===== config.mk =====
export PLATFORM = asap7
export DESIGN_NAME = writeback_stage
export DESIGN_NICKNAME = d
export VERILOG_FILES = /design/src/rtl/writeback_stage.sv
export SDC_FILE = /design/constraint.sdc
export NUM_CORES = 1
export LEC_CHECK = 0
export BUFFER_PORTS_ARGS = -buffer_cell BUFx2_ASAP7_75t_R
export CAP_MARGIN = 10
export CORE_MARGIN = 1
export CORE_UTILIZATION = 35
export CORNER = TC
export CTS_CLUSTER_DIAMETER = 25
export DETAILED_ROUTE_END_ITERATION = 7
export HOLD_SLACK_MARGIN = 2.0
export PLACE_DENSITY = 0.56
export SLEW_MARGIN = 20
export SYNTH_ARGS = -nofsm -noshare
export SYNTH_HDL_FRONTEND = slang
export SYNTH_SLANG_ARGS = --single-unit
export TNS_END_PERCENT = 10

===== constraint.sdc =====
# times in ps, capacitances in fF
create_clock -name clk -period 710 [get_ports clk]
set_input_delay 35.5 -clock clk [delete_from_list [all_inputs] [get_ports clk]]
set_output_delay 35.5 -clock clk [all_outputs]
set_load 2 [all_outputs]

===== src/rtl/writeback_stage.sv =====
// MEM/WB pipeline register and write side of the register file and NZCV status register.
// Also keeps a retired-instruction counter and a sticky flag for blocked PC writebacks.
module writeback_stage #(
  parameter int unsigned DATA_W     = 32,
  parameter int unsigned REG_ADDR_W = 4,
  parameter int unsigned PC_REG     = 15,
  parameter int unsigned CNT_W      = 32
) (
  input  logic                  clk,
  input  logic                  rst,
  input  logic                  freeze,
  input  logic                  flush,
  input  logic                  valid_in,
  input  logic                  wb_en_in,
  input  logic                  mem_read_in,
  input  logic [DATA_W-1:0]     alu_result_in,
  input  logic [DATA_W-1:0]     mem_data_in,
  input  logic [REG_ADDR_W-1:0] dest_in,
  input  logic                  status_we_in,
  input  logic [3:0]            status_in,
  output logic                  wb_en_out,
  output logic [REG_ADDR_W-1:0] wb_dest_out,
  output logic [DATA_W-1:0]     wb_value_out,
  output logic [3:0]            status_reg_out,
  output logic [CNT_W-1:0]      retired_count,
  output logic                  pc_write_err
);

  localparam logic [REG_ADDR_W-1:0] PC_ADDR = REG_ADDR_W'(PC_REG);

  logic                  r_valid;
  logic                  r_wb_en;
  logic                  r_mem_read;
  logic [REG_ADDR_W-1:0] r_dest;
  logic [DATA_W-1:0]     r_alu;
  logic [DATA_W-1:0]     r_mem;
  logic [3:0]            r_status;
  logic [CNT_W-1:0]      r_retired_count;
  logic                  r_pc_err;

  logic                  w_load;
  logic                  w_pc_hit_in;

  assign w_load      = !freeze && !flush;
  // Enables are qualified with valid_in so X on a bubble's fields never reaches wb_en_out.
  assign w_pc_hit_in = valid_in && wb_en_in && (dest_in == PC_ADDR);

  // MEM/WB pipeline register: freeze holds, flush loads a bubble.
  always_ff @(posedge clk or negedge rst) begin
    if (!rst) begin
      r_valid    <= 1'b0;
      r_wb_en    <= 1'b0;
      r_mem_read <= 1'b0;
      r_dest     <= '0;
      r_alu      <= '0;
      r_mem      <= '0;
    end else if (!freeze) begin
      if (flush) begin
        r_valid    <= 1'b0;
        r_wb_en    <= 1'b0;
        r_mem_read <= 1'b0;
        r_dest     <= '0;
        r_alu      <= '0;
        r_mem      <= '0;
      end else begin
        r_valid    <= valid_in;
        r_wb_en    <= valid_in & wb_en_in;
        r_mem_read <= valid_in & mem_read_in;
        r_dest     <= dest_in;
        r_alu      <= alu_result_in;
        r_mem      <= mem_data_in;
      end
    end
  end

  // Architectural NZCV; flush deliberately does not block an EXE flag update.
  always_ff @(posedge clk or negedge rst) begin
    if (!rst) begin
      r_status <= 4'b0000;
    end else if (!freeze && status_we_in) begin
      r_status <= status_in;
    end
  end

  // Retired counter and sticky PC-write error, both updated as the entry is loaded.
  always_ff @(posedge clk or negedge rst) begin
    if (!rst) begin
      r_retired_count <= '0;
      r_pc_err        <= 1'b0;
    end else if (w_load) begin
      if (valid_in) begin
        r_retired_count <= r_retired_count + CNT_W'(1);
      end
      if (w_pc_hit_in) begin
        r_pc_err <= 1'b1;
      end
    end
  end

  assign wb_en_out      = r_valid & r_wb_en & (r_dest != PC_ADDR);
  assign wb_dest_out    = r_dest;
  assign wb_value_out   = r_mem_read ? r_mem : r_alu;
  assign status_reg_out = r_status;
  assign retired_count  = r_retired_count;
  assign pc_write_err   = r_pc_err;

endmodule

===== asap7_excerpts/config.mk =====
# Some lines of asap7/config.mk
# The design's config.mk overrides what is set with ?=.
export DONT_USE_CELLS          = *x1p*_ASAP7* *xp*_ASAP7*
export DONT_USE_CELLS          += SDF* ICG*
export IO_PLACER_H             ?= M4
export IO_PLACER_V             ?= M5
export PLACE_DENSITY ?= 0.60
export MIN_ROUTING_LAYER       ?= M2
export MIN_CLK_ROUTING_LAYER   ?= M4
export MAX_ROUTING_LAYER       ?= M7

===== asap7_excerpts/tech.lef =====
# Some lines of asap7/lef/asap7_tech_1x_201209.lef
LAYER M1
  TYPE ROUTING ;
  DIRECTION VERTICAL ;
  PITCH 0.036 ;
  WIDTH 0.018 ;
END M1
LAYER M2
  TYPE ROUTING ;
  DIRECTION HORIZONTAL ;
  WIDTH 0.018 ;
  PITCH 0.045 0.036 ;
END M2
LAYER M3
  TYPE ROUTING ;
  DIRECTION VERTICAL ;
  PITCH 0.036 ;
  WIDTH 0.018 ;
END M3
LAYER M4
  TYPE ROUTING ;
  DIRECTION HORIZONTAL ;
  PITCH 0.048 ;
  WIDTH 0.024 ;
END M4
LAYER M5
  TYPE ROUTING ;
  DIRECTION VERTICAL ;
  PITCH 0.048 ;
  WIDTH 0.024 ;
END M5
LAYER M6
  TYPE ROUTING ;
  DIRECTION HORIZONTAL ;
  PITCH 0.064 ;
  WIDTH 0.032 ;
END M6
LAYER M7
  TYPE ROUTING ;
  DIRECTION VERTICAL ;
  PITCH 0.064 ;
  WIDTH 0.032 ;
  TYPE ROUTING ;
  DIRECTION VERTICAL ;
END M7
# Some lines of asap7/lef/asap7sc7p5t_28_R_1x_220121a.lef
SITE asap7sc7p5t
  CLASS CORE ;
  SIZE 0.054 BY 0.270 ;
END asap7sc7p5t

===== asap7_excerpts/setRC.tcl =====
# Some lines of asap7/setRC.tcl
# kohm/um and fF/um, for estimates until the routed wires are extracted.
set_layer_rc -layer M2 -resistance 4.62311E-02 -capacitance 1.84542E-01
set_layer_rc -layer M3 -resistance 3.63251E-02 -capacitance 1.53955E-01
set_layer_rc -layer M4 -resistance 2.03083E-02 -capacitance 1.89434E-01
set_layer_rc -layer M5 -resistance 1.93005E-02 -capacitance 1.71593E-01
set_layer_rc -layer M6 -resistance 1.18619E-02 -capacitance 1.76146E-01
set_layer_rc -layer M7 -resistance 1.25311E-02 -capacitance 1.47030E-01
set_wire_rc -signal -resistance 3.23151E-02 -capacitance 1.73323E-01
set_wire_rc -clock -resistance 5.13971E-02 -capacitance 1.44549E-01

===== asap7_excerpts/cells.lib =====
/* Parts of the Liberty data used for synthesis and timing (excerpt, values as in the source).
   Cells: for some kinds of gate, the type with the most instances after synthesis of run 1. Some
   cells of the worst setup path after synthesis of run 1 are included. Delay tables are given for
   some arcs of that path, cut to the rows and columns near its slews and loads. Of an arc's
   conditions, only those that set its delay on the path are kept. The other tables are samples, cut
   to their first index points. Units and nominal conditions, the same in each file, are given once.
   Other cells, attributes and tables are omitted. */
/* asap7/lib/NLDM/asap7sc7p5t_AO_RVT_TT_nldm_211120.lib.gz */
library (asap7sc7p5t_AO_RVT_TT_nldm_211120) {
  delay_model : table_lookup;
  capacitive_load_unit (1,ff);
  leakage_power_unit : "1pW";
  time_unit : "1ps";
  voltage_unit : "1V";
  input_threshold_pct_fall : 50;
  input_threshold_pct_rise : 50;
  nom_temperature : 25;
  nom_voltage : 0.7;
  output_threshold_pct_fall : 50;
  output_threshold_pct_rise : 50;
  slew_lower_threshold_pct_fall : 10;
  slew_lower_threshold_pct_rise : 10;
  slew_upper_threshold_pct_fall : 90;
  slew_upper_threshold_pct_rise : 90;
  operating_conditions (PVT_0P7V_25C) {
    process : 1;
    temperature : 25;
    voltage : 0.7;
  }
  power_lut_template (power_template_7x7_x1) {
    variable_1 : input_transition_time;
    variable_2 : total_output_net_capacitance;
  }
  cell (AO21x1_ASAP7_75t_R) {
    area : 0.08748;
    leakage_power () {
      value : 121.333;
    }
    pin (Y) {
      direction : output;
      function : "(A1 * A2) + (B)";
      max_capacitance : 46.08;
      internal_power () {
        related_pin : "B";
        when : "(!A1 * !A2)";
        rise_power (power_template_7x7_x1) {
          index_1 ("5, 10, 20");
          index_2 ("0.72, 1.44, 2.88");
          values ( \
            "0.101072, 0.105126, 0.108445", \
            "0.096912, 0.100737, 0.104178", \
            "0.092836, 0.0960597, 0.100402" \
          );
        }
      }
    }
    pin (A1) {
      direction : input;
      capacitance : 0.556025;
    }
    pin (A2) {
      direction : input;
      capacitance : 0.57002;
    }
    pin (B) {
      direction : input;
      capacitance : 0.570737;
    }
  }
}
/* asap7/lib/NLDM/asap7sc7p5t_INVBUF_RVT_TT_nldm_220122.lib.gz */
library (asap7sc7p5t_INVBUF_RVT_TT_nldm_211120) {
  lu_table_template (delay_template_7x7_x1) {
    variable_1 : input_net_transition;
    variable_2 : total_output_net_capacitance;
  }
  cell (BUFx6f_ASAP7_75t_R) {
    area : 0.1458;
    pin (Y) {
      direction : output;
      function : "A";
      max_capacitance : 184.32;
      timing () {
        related_pin : "A";
        timing_sense : positive_unate;
        timing_type : combinational;
        cell_fall (delay_template_7x7_x1) {
          index_1 ("5, 10, 20");
          index_2 ("2.88, 5.76, 11.52");
          values ( \
            "15.8558, 18.1043, 21.8641", \
            "17.6858, 19.9362, 23.7036", \
            "21.2604, 23.4789, 27.2467" \
          );
        }
      }
    }
    pin (A) {
      direction : input;
      capacitance : 1.20287;
    }
  }
  cell (INVx1_ASAP7_75t_R) {
    area : 0.04374;
    leakage_power () {
      value : 51.1588;
    }
    pin (Y) {
      direction : output;
      function : "!A";
      max_capacitance : 46.08;
    }
    pin (A) {
      direction : input;
      capacitance : 0.619928;
    }
  }
}
/* asap7/lib/NLDM/asap7sc7p5t_SEQ_RVT_TT_nldm_220123.lib */
library (asap7sc7p5t_SEQ_RVT_TT_nldm_220123) {
  lu_table_template (delay_template_7x7) {
    variable_1 : input_net_transition;
    variable_2 : total_output_net_capacitance;
  }
  power_lut_template (passive_power_template_7x1) {
    variable_1 : input_transition_time;
  }
  cell (DFFASRHQNx1_ASAP7_75t_R) {
    area : 0.37908;
    leakage_power () {
      value : 288.555;
    }
    pin (QN) {
      direction : output;
      function : "IQN";
      max_capacitance : 46.08;
      timing () {
        related_pin : "CLK";
        timing_sense : non_unate;
        timing_type : rising_edge;
        cell_fall (delay_template_7x7) {
          index_1 ("5, 10");
          index_2 ("2.88, 5.76");
          values ( \
            "67.2161, 80.6453", \
            "68.9454, 82.3745" \
          );
        }
      }
    }
    pin (CLK) {
      direction : input;
      capacitance : 0.462899;
      internal_power () {
        when : "(!D * !RESETN * !SETN * !QN)";
        rise_power (passive_power_template_7x1) {
          index_1 ("5, 10");
          values ( \
            "0.267014, 0.264108" \
          );
        }
      }
    }
    pin (D) {
      direction : input;
      capacitance : 0.561679;
    }
    pin (RESETN) {
      direction : input;
      capacitance : 0.73979;
    }
    pin (SETN) {
      direction : input;
      capacitance : 1.07945;
    }
    ff (IQN,IQNN) {
      clear : "!SETN";
      clocked_on : "CLK";
      next_state : "!D";
      preset : "!RESETN";
    }
  }
}
/* asap7/lib/NLDM/asap7sc7p5t_SIMPLE_RVT_TT_nldm_211120.lib.gz */
library (asap7sc7p5t_SIMPLE_RVT_TT_nldm_211120) {
  lu_table_template (delay_template_7x7_x1) {
    variable_1 : input_net_transition;
    variable_2 : total_output_net_capacitance;
  }
  cell (AND3x1_ASAP7_75t_R) {
    area : 0.08748;
    leakage_power () {
      value : 100.76;
    }
    pin (Y) {
      direction : output;
      function : "(A * B * C)";
      max_capacitance : 46.08;
    }
    pin (A) {
      direction : input;
      capacitance : 0.589755;
    }
    pin (B) {
      direction : input;
      capacitance : 0.553015;
    }
    pin (C) {
      direction : input;
      capacitance : 0.55229;
    }
  }
  cell (OR3x1_ASAP7_75t_R) {
    area : 0.08748;
    pin (Y) {
      direction : output;
      function : "(A) + (B) + (C)";
      max_capacitance : 46.08;
      timing () {
        related_pin : "A";
        timing_sense : positive_unate;
        timing_type : combinational;
        cell_fall (delay_template_7x7_x1) {
          index_1 ("10, 20, 40");
          index_2 ("1.44, 2.88, 5.76, 11.52");
          values ( \
            "30.3813, 36.3023, 46.604, 65.7187", \
            "33.2429, 39.1567, 49.4658, 68.614", \
            "38.7962, 44.7739, 55.0552, 74.2353" \
          );
        }
      }
    }
    pin (A) {
      direction : input;
      capacitance : 0.591509;
    }
    pin (B) {
      direction : input;
      capacitance : 0.553062;
    }
    pin (C) {
      direction : input;
      capacitance : 0.553348;
    }
  }
  cell (OR4x1_ASAP7_75t_R) {
    area : 0.10206;
    pin (Y) {
      direction : output;
      function : "(A) + (B) + (C) + (D)";
      max_capacitance : 46.08;
      timing () {
        related_pin : "B";
        timing_sense : positive_unate;
        timing_type : combinational;
        cell_fall (delay_template_7x7_x1) {
          index_1 ("40, 80");
          index_2 ("0.72, 1.44, 2.88");
          values ( \
            "42.1769, 46.2311, 52.866", \
            "49.3899, 53.6617, 60.4896" \
          );
        }
      }
    }
    pin (A) {
      direction : input;
      capacitance : 0.596175;
    }
    pin (B) {
      direction : input;
      capacitance : 0.551855;
    }
    pin (C) {
      direction : input;
      capacitance : 0.547777;
    }
    pin (D) {
      direction : input;
      capacitance : 0.567232;
    }
  }
  cell (OR5x1_ASAP7_75t_R) {
    area : 0.11664;
    pin (Y) {
      direction : output;
      function : "(A) + (B) + (C) + (D) + (E)";
      max_capacitance : 46.08;
      timing () {
        related_pin : "E";
        timing_sense : positive_unate;
        timing_type : combinational;
        cell_fall (delay_template_7x7_x1) {
          index_1 ("10, 20, 40");
          index_2 ("1.44, 2.88");
          values ( \
            "51.051, 58.3369", \
            "52.9409, 60.2208", \
            "56.1852, 63.4548" \
          );
        }
      }
    }
    pin (A) {
      direction : input;
      capacitance : 0.516661;
    }
    pin (B) {
      direction : input;
      capacitance : 0.469667;
    }
    pin (C) {
      direction : input;
      capacitance : 0.468006;
    }
    pin (D) {
      direction : input;
      capacitance : 0.468636;
    }
    pin (E) {
      direction : input;
      capacitance : 0.505944;
    }
  }
  cell (XNOR2x1_ASAP7_75t_R) {
    area : 0.17496;
    pin (Y) {
      direction : output;
      function : "(A * B) + (!A * !B)";
      max_capacitance : 46.08;
      timing () {
        related_pin : "B";
        timing_sense : negative_unate;
        timing_type : combinational;
        when : "!A";
        cell_rise (delay_template_7x7_x1) {
          index_1 ("20, 40, 80");
          index_2 ("0.72, 1.44");
          values ( \
            "13.9732, 17.0987", \
            "17.5456, 21.2578", \
            "22.6463, 27.2954" \
          );
        }
      }
    }
    pin (A) {
      direction : input;
      capacitance : 1.51956;
    }
    pin (B) {
      direction : input;
      capacitance : 1.51635;
    }
  }
}

* Cells and area after synthesis of run 1, for the excerpt's cell types
** Cells by type
- INVx1 :: count 111, area 4.855 µm²
- DFFASRHQNx1 :: count 108, area 40.941 µm²
- AO21x1 :: count 72, area 6.299 µm²
- AND3x1 :: count 68, area 5.949 µm²
- OR4x1 :: count 22, area 2.245 µm²
- OR3x1 :: count 21, area 1.837 µm²
- XNOR2x1 :: count 9, area 1.575 µm²
- OR5x1 :: count 6, area 0.700 µm²
- BUFx6f :: count 1, area 0.146 µm²
- other types (13) :: count 145, area 14.478 µm²
- total :: count 563, area 79.024 µm²

* Cell delays on the worst setup path before layout of run 1
No wires, ideal clock.
** Start of the path
- Path kind :: register to register
- Launch clock arrival :: 0.0 ps
** Arcs
- DFFASRHQNx1 :: timing arc CLK -> QN, edge in and out rise -> fall, input slew 0.0 ps, fanout 5, output load 3.53 fF, arc delay 68.5 ps
- OR4x1 :: timing arc B -> Y, edge in and out fall -> fall, input slew 42.3 ps, fanout 1, output load 1.20 fF, arc delay 45.3 ps
- BUFx6f :: timing arc A -> Y, edge in and out fall -> fall, input slew 17.8 ps, fanout 9, output load 5.48 fF, arc delay 22.5 ps
- OR3x1 :: timing arc A -> Y, edge in and out fall -> fall, input slew 11.0 ps, fanout 5, output load 3.12 fF, arc delay 37.5 ps
- OR5x1 :: timing arc E -> Y, edge in and out fall -> fall, input slew 27.7 ps, fanout 1, output load 1.52 fF, arc delay 54.6 ps
- XNOR2x1 :: timing arc B -> Y, edge in and out fall -> rise, input slew 22.3 ps, fanout 1, output load 0.56 fF, arc delay 13.7 ps
** At the end point
- Arrival time :: 242.0 ps
- Required time :: 683.2 ps
- Path slack :: 441.2 ps

==> results of run 1 <==
-- power by group --
part / total [mW] / switching, mW / leakage (nW) / internal, mW
combinational: 0.110 / 0.0545 / 51.3 / 0.0551
clock: 0.0968 / 0.0672 / 1.96 / 0.0295
sequential: 0.160 / 0.0127 / 17.3 / 0.147
-- repair_timing --
item | 4_1_cts | 5_1_grt
gates resized for setup | 0 | 0
hold buffers | 84 | 6
endpoints found under the hold margin | 126 | 8
-- flip-flops by register name, indices dropped and copies added (netlist names) --
register	flops
r_mem	32
r_alu	32
pc_write_err	1
r_valid	1
r_wb_en	1
status_reg_out	4
retired_count	32
wb_dest_out	4
r_mem_read	1
-- worst max-delay path by stage --
stage | startpoint | endpoint | slack (ps)
after floorplan | retired_count[4] | retired_count[23] | 441
after global placement | freeze | status_reg_out[1] | 297
after detailed placement | freeze | status_reg_out[0] | 294
after CTS | r_mem_read | wb_value_out[4] | 356
after global routing | r_mem_read | wb_value_out[25] | 334
final | r_mem_read | wb_value_out[25] | 340
-- kinds of logic (layout without fill, tap and decap cells) --
kind of cell / Yosys count / in the layout / share of synthesized area [%]
AOI/OAI and AO/OA: 109 / 109 / 12.9
xor gates and xnor gates: 31 / 31 / 6.46
buffers and inverters: 145 / 377 / 9.43
DFF: 108 / 108 / 51.8
other: 1 / 108 / 0.0554
and+or+nand+nor: 169 / 169 / 19.4
-- routing by layer --
| layer | track usage, % | vias up | share of wire (%) |
|---|---|---|---|
| M5 | 2.57 | 0 | 4.7 |
| M4 | 2.55 | 93 | 10 |
| M1 | - | 2360 | - |
| M7 | 0 | - | 0 |
| M3 | 15.1 | 365 | 47 |
| M2 | 18.1 | 3331 | 38 |
| M6 | 0 | 0 | 0 |
-- critical path: cells and delay by family (launching register included) --
| family | cells | cell delay [ps] |
|---|---|---|
| buf+inv | 2 | 88 |
| simple gates | 1 | 46 |
| flops | 1 | 61 |
| compound gates | 1 | 28 |
-- layout make-up --
class / instances / area share, %
Sequential cell: 108 / 38.9
Multi-Input combinational cell: 309 / 29.0
Timing Repair Buffer: 250 / 18.0
Inverter: 111 / 4.64
Tie cell: 108 / 4.49
Tap cell: 110 / 3.05
Clock inverter: 7 / 1.08
Clock buffer: 9 / 0.872
-- per-stage QoR --
stage          instance area, µm²  hold WS [ps]  utilization (%)  power [mW]  std cells
2_1_floorplan                83.7          14.3                -       0.230        670
3_3_place_gp                 95.8          59.9             43.1       0.264        902
3_5_place_dp                 95.8          60.3             43.1       0.265        902
4_1_cts                       104          2.40             46.8       0.368       1002
5_1_grt                       105          2.00             47.4       0.382       1012
6_report                      105          7.76             47.4       0.366       1012
-- cell usage in the layout, fill, tap and decap left out, drive strengths merged --
master	netlist	routed
BUF	34	259
OR5	6	6
NOR2	8	8
CKINVDC	0	2
OR4	22	22
AO21	72	72
TIEHI	1	108
OAI21	1	1
AO22	3	3
XNOR2	31	31
NAND2	33	33
AO32	1	1
AND2	3	3
AND3	68	68
AND4	1	1
OR2	7	7
OA21	32	32
OR3	21	21
DFFASRHQN	108	108
INV	111	116
==> out/results.txt, run 1 <==
setup ws final: 340 ps
root buffer cell: BUFx4
Yosys cell types: 22
Overflow after GRT: 0
Initial Util: 35.6%
CP required: 675 ps
worst reg2reg setup slack: 408 ps
number of core rows: 55
final wirelength: 1860 µm
DP HPWL: 1270 µm
top-area cell type share of the netlist area: 51.8%
largest net degree at the start of global routing: 75
Worst-Skew Late Latency: 69 ps
M2 wire length: 711 µm
Detail Route Antenna Nets: 0
Core ar.: 222 µm²
Layout fillers: 1,165
global-route wire length before repair: 2910 µm
GPL Wtd Cong: 0.526
clock sinks: 108
hold path endpoint: r_wb_en
I/O pin total: 154
Post-Syn Area: 79.0 µm²
clk_skew: 5.18 ps
via count: 6,149
Die H: 17.0 µm
Worst Path Class, Setup: reg -> out
routed wl M3: 876 µm
Worst Hold Class: in -> reg
most frequent cell after synthesis: INVx1
cell taking the most area after synthesis: DFFASRHQNx1
Final Critical Period: 370 ps
WL per Instance: 1.84 µm
global-route usage over all layers: 7.76%
H-tree depth: 3
final setup violation count: 0
setup TNS: 0 ps
sequential cell area: 40.9 µm²
Yosys reg bits: 108
Peak VDD IR: 1.08 mV
IO buf count: 153
top_reg_cell synth: DFFASRHQNx1
hold depth: 3
RSZ-0062 raised after global routing: false
maximum clock rate: 2700 MHz
status: finished, final reports clean
CTS Buf Count: 9
CP Launch Type: flip-flop
fin. max-slew vios: 0
YS warnings: 1
CTS tree: built
Post-CTS Setup Bufs: 0
drt initial violations: 164
Max-cap violations: 0
synth-to-layout area growth: 33.3%
Critical Path AT: 335 ps
Async SR Flop Fraction: 100%
Leak: 70.5 nW
max incr delay on CP: 66 ps
min-delay src: valid_in
vias in the first global route: 5,952
Crit Reg-Reg Endpoint: retired_count[31]
nature of the critical path endpoint: output port
Slew headroom: 23.9%
Chip Width: 17.0 µm
Synth area leaders: DFFASRHQNx1, AO21x1, AND3x1, INVx1, XNOR2x2
Slew @ Worst Pin: 244 ps
final hold vios: 0
sequential-to-total area share from yosys stat: 51.8%
post-place setup slack: 294 ps
Synth Instances: 563
reg2reg start: retired_count[4]
antenna diode instance count: 0
routed vias/inst: 6.08
layout cell share with drive strength beyond 1: 36.8%
Power Density: 3480 nW/µm²
nets@finish: 977
die area: 290 µm²
critical path cell sequence: BUFx3 > NAND2x1 > OA21x2 > BUFx2
Reg2Reg Depth: 4
area of the multi-input gates: 30.6 µm²
Synth top cells by count: INVx1, DFFASRHQNx1, AO21x1
clock slew at reported path FFs: 33 ps
Synth Area per Inst: 0.140 µm²
fin crit share: 52.1%
CTS Buffer Depth: 2
Pre-Repair DR Iteration Count: 4
DRC viols: 0
routed wl M4: 185 µm
Slowest-stage cell, CP: BUFx3
Crit Path Max Fanout: 65
(Power assumes the default switching activity.)
==> run 2, diff against run 1 <==
- clock period: 710 -> 390 ps (I/O delays scaled with it)
==> out/results.txt, run 2 (synthesis results as in run 1) <==
status: finished, final reports clean
global-route wire length before repair: 3130 µm
final hold slack: 9.11 ps
setup TNS: 0 ps
die area: 290 µm²
CP required: 371 ps
Worst-Skew Late Latency: 68 ps
final hold vios: 0
synth-to-layout area growth: 39.9%
Overflow after GRT: 0
Power, Total: 680 µW
clk_skew: 5.07 ps
Crit Reg-Reg Endpoint: retired_count[17]
most frequent cells in the layout: BUFx2, INVx1, DFFASRHQNx1, TIEHIx1, AO21x1
Final Critical Period: 306 ps
fin crit share: 78.5%
drt initial violations: 102
CTS Buf Count: 9
via count: 6,658
min-delay src: alu_result_in[7]
maximum clock rate: 3270 MHz
routed vias/inst: 6.13
CP Launch Type: flip-flop
I/O pin total: 154
nets@finish: 1,052
root buffer cell: BUFx4
GPL Wtd Cong: 0.549
hold buffers post-CTS: 162
Power Density: 6150 nW/µm²
IO buf count: 153
DRC viols: 0
Worst Path Class, Setup: reg -> out
vias in the first global route: 6,506
Core ar.: 222 µm²
Reg2Reg Depth: 4
Slew @ Worst Pin: 180 ps
Pre-Repair DR Iteration Count: 3
clock sinks: 108
layout cell share with drive strength beyond 1: 41.7%
largest net degree at the start of global routing: 72
CTS tree: built
Slew headroom: 43.7%
final setup violation count: 0
Leak: 75.8 nW
H-tree depth: 3
worst reg2reg setup slack: 90 ps
Peak VDD IR: 2.17 mV
Crit Path Max Fanout: 44
CTS Buffer Depth: 2
Critical Path AT: 286 ps
Worst Hold Class: in -> reg
reg2reg start: retired_count[1]
RSZ-0062 raised after global routing: false
number of core rows: 55
Chip Width: 17.0 µm
Post-CTS Setup Bufs: 0
Max-cap violations: 0
commonest non-fill, non-tap cell in the layout: BUFx2
Detail Route Antenna Nets: 0
global-route usage over all layers: 8.30%
Initial Util: 35.6%
end of the critical path: wb_value_out[19]
Die H: 17.0 µm
clock slew at reported path FFs: 36 ps
CP startpoint: r_mem_read
# resized after CTS: 0
WL per Instance: 1.80 µm
final wirelength: 1960 µm
DP HPWL: 1330 µm
nature of the critical path endpoint: output port
fin. max-slew vios: 0
antenna diode instance count: 0
-- run 2: cell count changes in the layout (fill, tap and decap cells not counted), sizes merged --
cell	previous run	this run
CKINVDC	2	1
INV	116	117
BUF	259	334
-- run 2: worst min-delay path by stage --
stage | endpoint | slack (ps) | cells past startpoint
floorplan | pc_write_err | -2 | 0
global placement | status_reg_out[0] | 44 | 2
detailed placement | status_reg_out[0] | 44 | 2
CTS | r_alu[9] | 7 | 5
global route | r_mem[5] | 3 | 5
finish | r_alu[7] | 9 | 5
-- run 2: metal layers --
layer / vias to the layer above / GRT usage, % / wire length, µm / part of all wire [%]
M7: - / 0 / 0 / 0
M6: 0 / 0 / 0 / 0
M5: 0 / 2.71 / 85 / 4.3
M4: 86 / 2.27 / 188 / 9.6
M3: 410 / 16.5 / 927 / 47
M2: 3652 / 19.4 / 758 / 39
M1: 2510 / - / - / -
-- run 2: through the flow --
stage	cells	utilization [%]	worst slack (ps)	instance area [µm²]
2_1_floorplan	670	-	121	83.7
3_3_place_gp	907	43.4	102	96.4
3_5_place_dp	907	43.4	97.2	96.4
4_1_cts	1085	49.5	79.0	110
5_1_grt	1087	49.8	66.3	111
6_report	1087	49.8	84.0	111
-- run 2: cell type report --
type	count	area [µm²]
inverter	111	4.88
timing repair buffer	325	24.4
clock buffer	9	0.919
fill	1189	112
multi-input combinational	309	30.6
tap	110	3.21
clock inverter	7	0.919
tie	108	4.72
sequential	108	40.9
-- run 2: power by group --
| group | total, mW | leakage [nW] | internal [mW] | switching, mW |
|---|---|---|---|---|
| logic | 0.215 | 56.6 | 0.110 | 0.105 |
| clock network | 0.174 | 1.96 | 0.0534 | 0.121 |
| registers | 0.291 | 17.3 | 0.268 | 0.0227 |
| total | 0.680 | 75.8 | 0.432 | 0.248 |
-- run 2: critical path, stage by stage (launching register included) --
cell	delay, ps
DFFASRHQNx1	66
BUFx3	63
NAND2x1	34
OA21x2	27
BUFx2	22
==> run 3, diff against run 2 <==
- clock period: 390 -> 300 ps (I/O delays scaled with it)
==> out/results.txt, run 3 (synthesis results as in run 1) <==
status: finished, final reports clean
CTS Buffer Depth: 2
WL per Instance: 1.80 µm
Post-DP Area: 97.3 µm²
commonest non-fill, non-tap cell in the layout: BUFx2
nature of the critical path endpoint: output port
routed vias/inst: 6.14
nets@finish: 1,060
DRC viols: 0
P_int: 620 µW
GPL Wtd Cong: 0.542
sequential cell area: 40.9 µm²
die area: 290 µm²
Worst Hold Class: in -> reg
critical path cell sequence: BUFx6f > NAND2x1 > OA21x2 > BUFx2
maximum clock rate: 3430 MHz
via count: 6,718
most frequent cells in the layout: BUFx2, INVx1, DFFASRHQNx1, TIEHIx1, AO21x1
fin. max-slew vios: 0
layout cell share with drive strength beyond 1: 42.2%
final wirelength: 1970 µm
post-place setup slack: 19.8 ps
Layout fillers: 1,156
Seq pwr share: 40.7%
Detail Route Antenna Nets: 0
Worst Path Class, Setup: reg -> out
final hold vios: 0
largest net degree at the start of global routing: 72
number of core rows: 55
clk_skew: 4.92 ps
CP required: 285 ps
Slowest-stage cell, CP: DFFASRHQNx1
CTS Buf Count: 9
Max-cap violations: 0
root buffer cell: BUFx4
Power Density: 8300 nW/µm²
H-tree depth: 3
Sw Share: 32.8%
placed cells: 917
CTS tree: built
area of the multi-input gates: 30.6 µm²
I/O pin total: 154
RSZ-0062 raised after global routing: false
max incr delay on CP: 65 ps
final hold slack: 8.80 ps
clock slew at reported path FFs: 32 ps
Overflow after GRT: 0
drt initial violations: 108
Critical Path AT: 277 ps
IO buf count: 153
Crit Path Max Fanout: 65
Die H: 17.0 µm
Slew @ Worst Pin: 238 ps
vias in the first global route: 6,485
Leak: 77.5 nW
global-route wire length before repair: 3140 µm
Pre-Repair DR Iteration Count: 4
final setup violation count: 0
Worst-Skew Late Latency: 67 ps
setup ws final: 8.18 ps
clock power share: 28.1%
fin crit share: 97.3%
Finished Cell Area: 111 µm²
Peak VDD IR: 2.45 mV
NetSw: 303 µW
CP Launch Type: flip-flop
Core ar.: 222 µm²
Slew headroom: 25.5%
Initial Util: 35.6%
DP HPWL: 1350 µm
Logic pwr share: 31.2%
Chip Width: 17.0 µm
Post-Layout Cell Count: 1,095
setup TNS: 0 ps
clock sinks: 108
synth-to-layout area growth: 40.8%
Final Critical Period: 292 ps
global-route usage over all layers: 8.34%
antenna diode instance count: 0
-- run 3: cell type report --
class | count | area share, %
repair buffers | 333 | 22.3
clock buffers | 15 | 1.76
multi-input cells | 309 | 27.5
inverters | 111 | 4.39
flip-flops and latches | 108 | 36.8
well taps | 110 | 2.88
tie cells | 108 | 4.25
clock inverters | 1 | 0.0917
-- run 3: power groups by stage --
stage               Sequential, mW  Clock [mW]  Combinational (mW)
global placement             0.384           0               0.250
floorplan                    0.385           0               0.160
CTS                          0.376       0.265               0.289
global route                 0.378       0.277               0.304
detailed placement           0.385           0               0.251
finish                       0.376       0.259               0.288
-- run 3: per-stage QoR --
stage	utilization, %	power (mW)
floorplan	-	0.545
global placement	43.8	0.634
detailed placement	43.8	0.636
CTS	50.1	0.929
global route	50.1	0.959
finish	50.1	0.923
-- run 3: final timing paths --
check / start / end / slack [ps] / cells after the start
worst min-delay path: alu_result_in[7] / r_alu[7] / 9 / 5
min in group asynchronous: rst / retired_count[4] / 12 / 5
worst min register to register: pc_write_err / pc_write_err / 67 / 2
max in group asynchronous: rst / status_reg_out[3] / 187 / 5
worst max-delay path: r_mem_read / wb_value_out[16] / 8 / 4
worst max register to register: retired_count[12] / retired_count[26] / 20 / 4
-- run 3: timing repair --
item,4_1_cts,5_1_grt
gates resized for setup,0,1
setup buffers,0,0
hold buffers,162,0
endpoints found under the hold margin,126,0
endpoints found under the setup margin,0,21
-- run 3: worst max-delay path: cells and delay by family, from the launching register on --
family / cells / cell delay, ps
buf+inv: 2 / 71
compound gates: 1 / 26
flops: 1 / 65
simple gates: 1 / 32
-- run 3: per-layer routing --
layer	global-route usage (%)	vias to the layer above	wire [µm]
M1	-	2524	-
M2	19.6	3664	754
M3	16.6	433	942
M4	2.19	97	190
M5	2.60	0	80
M6	0	0	0
M7	0	-	0
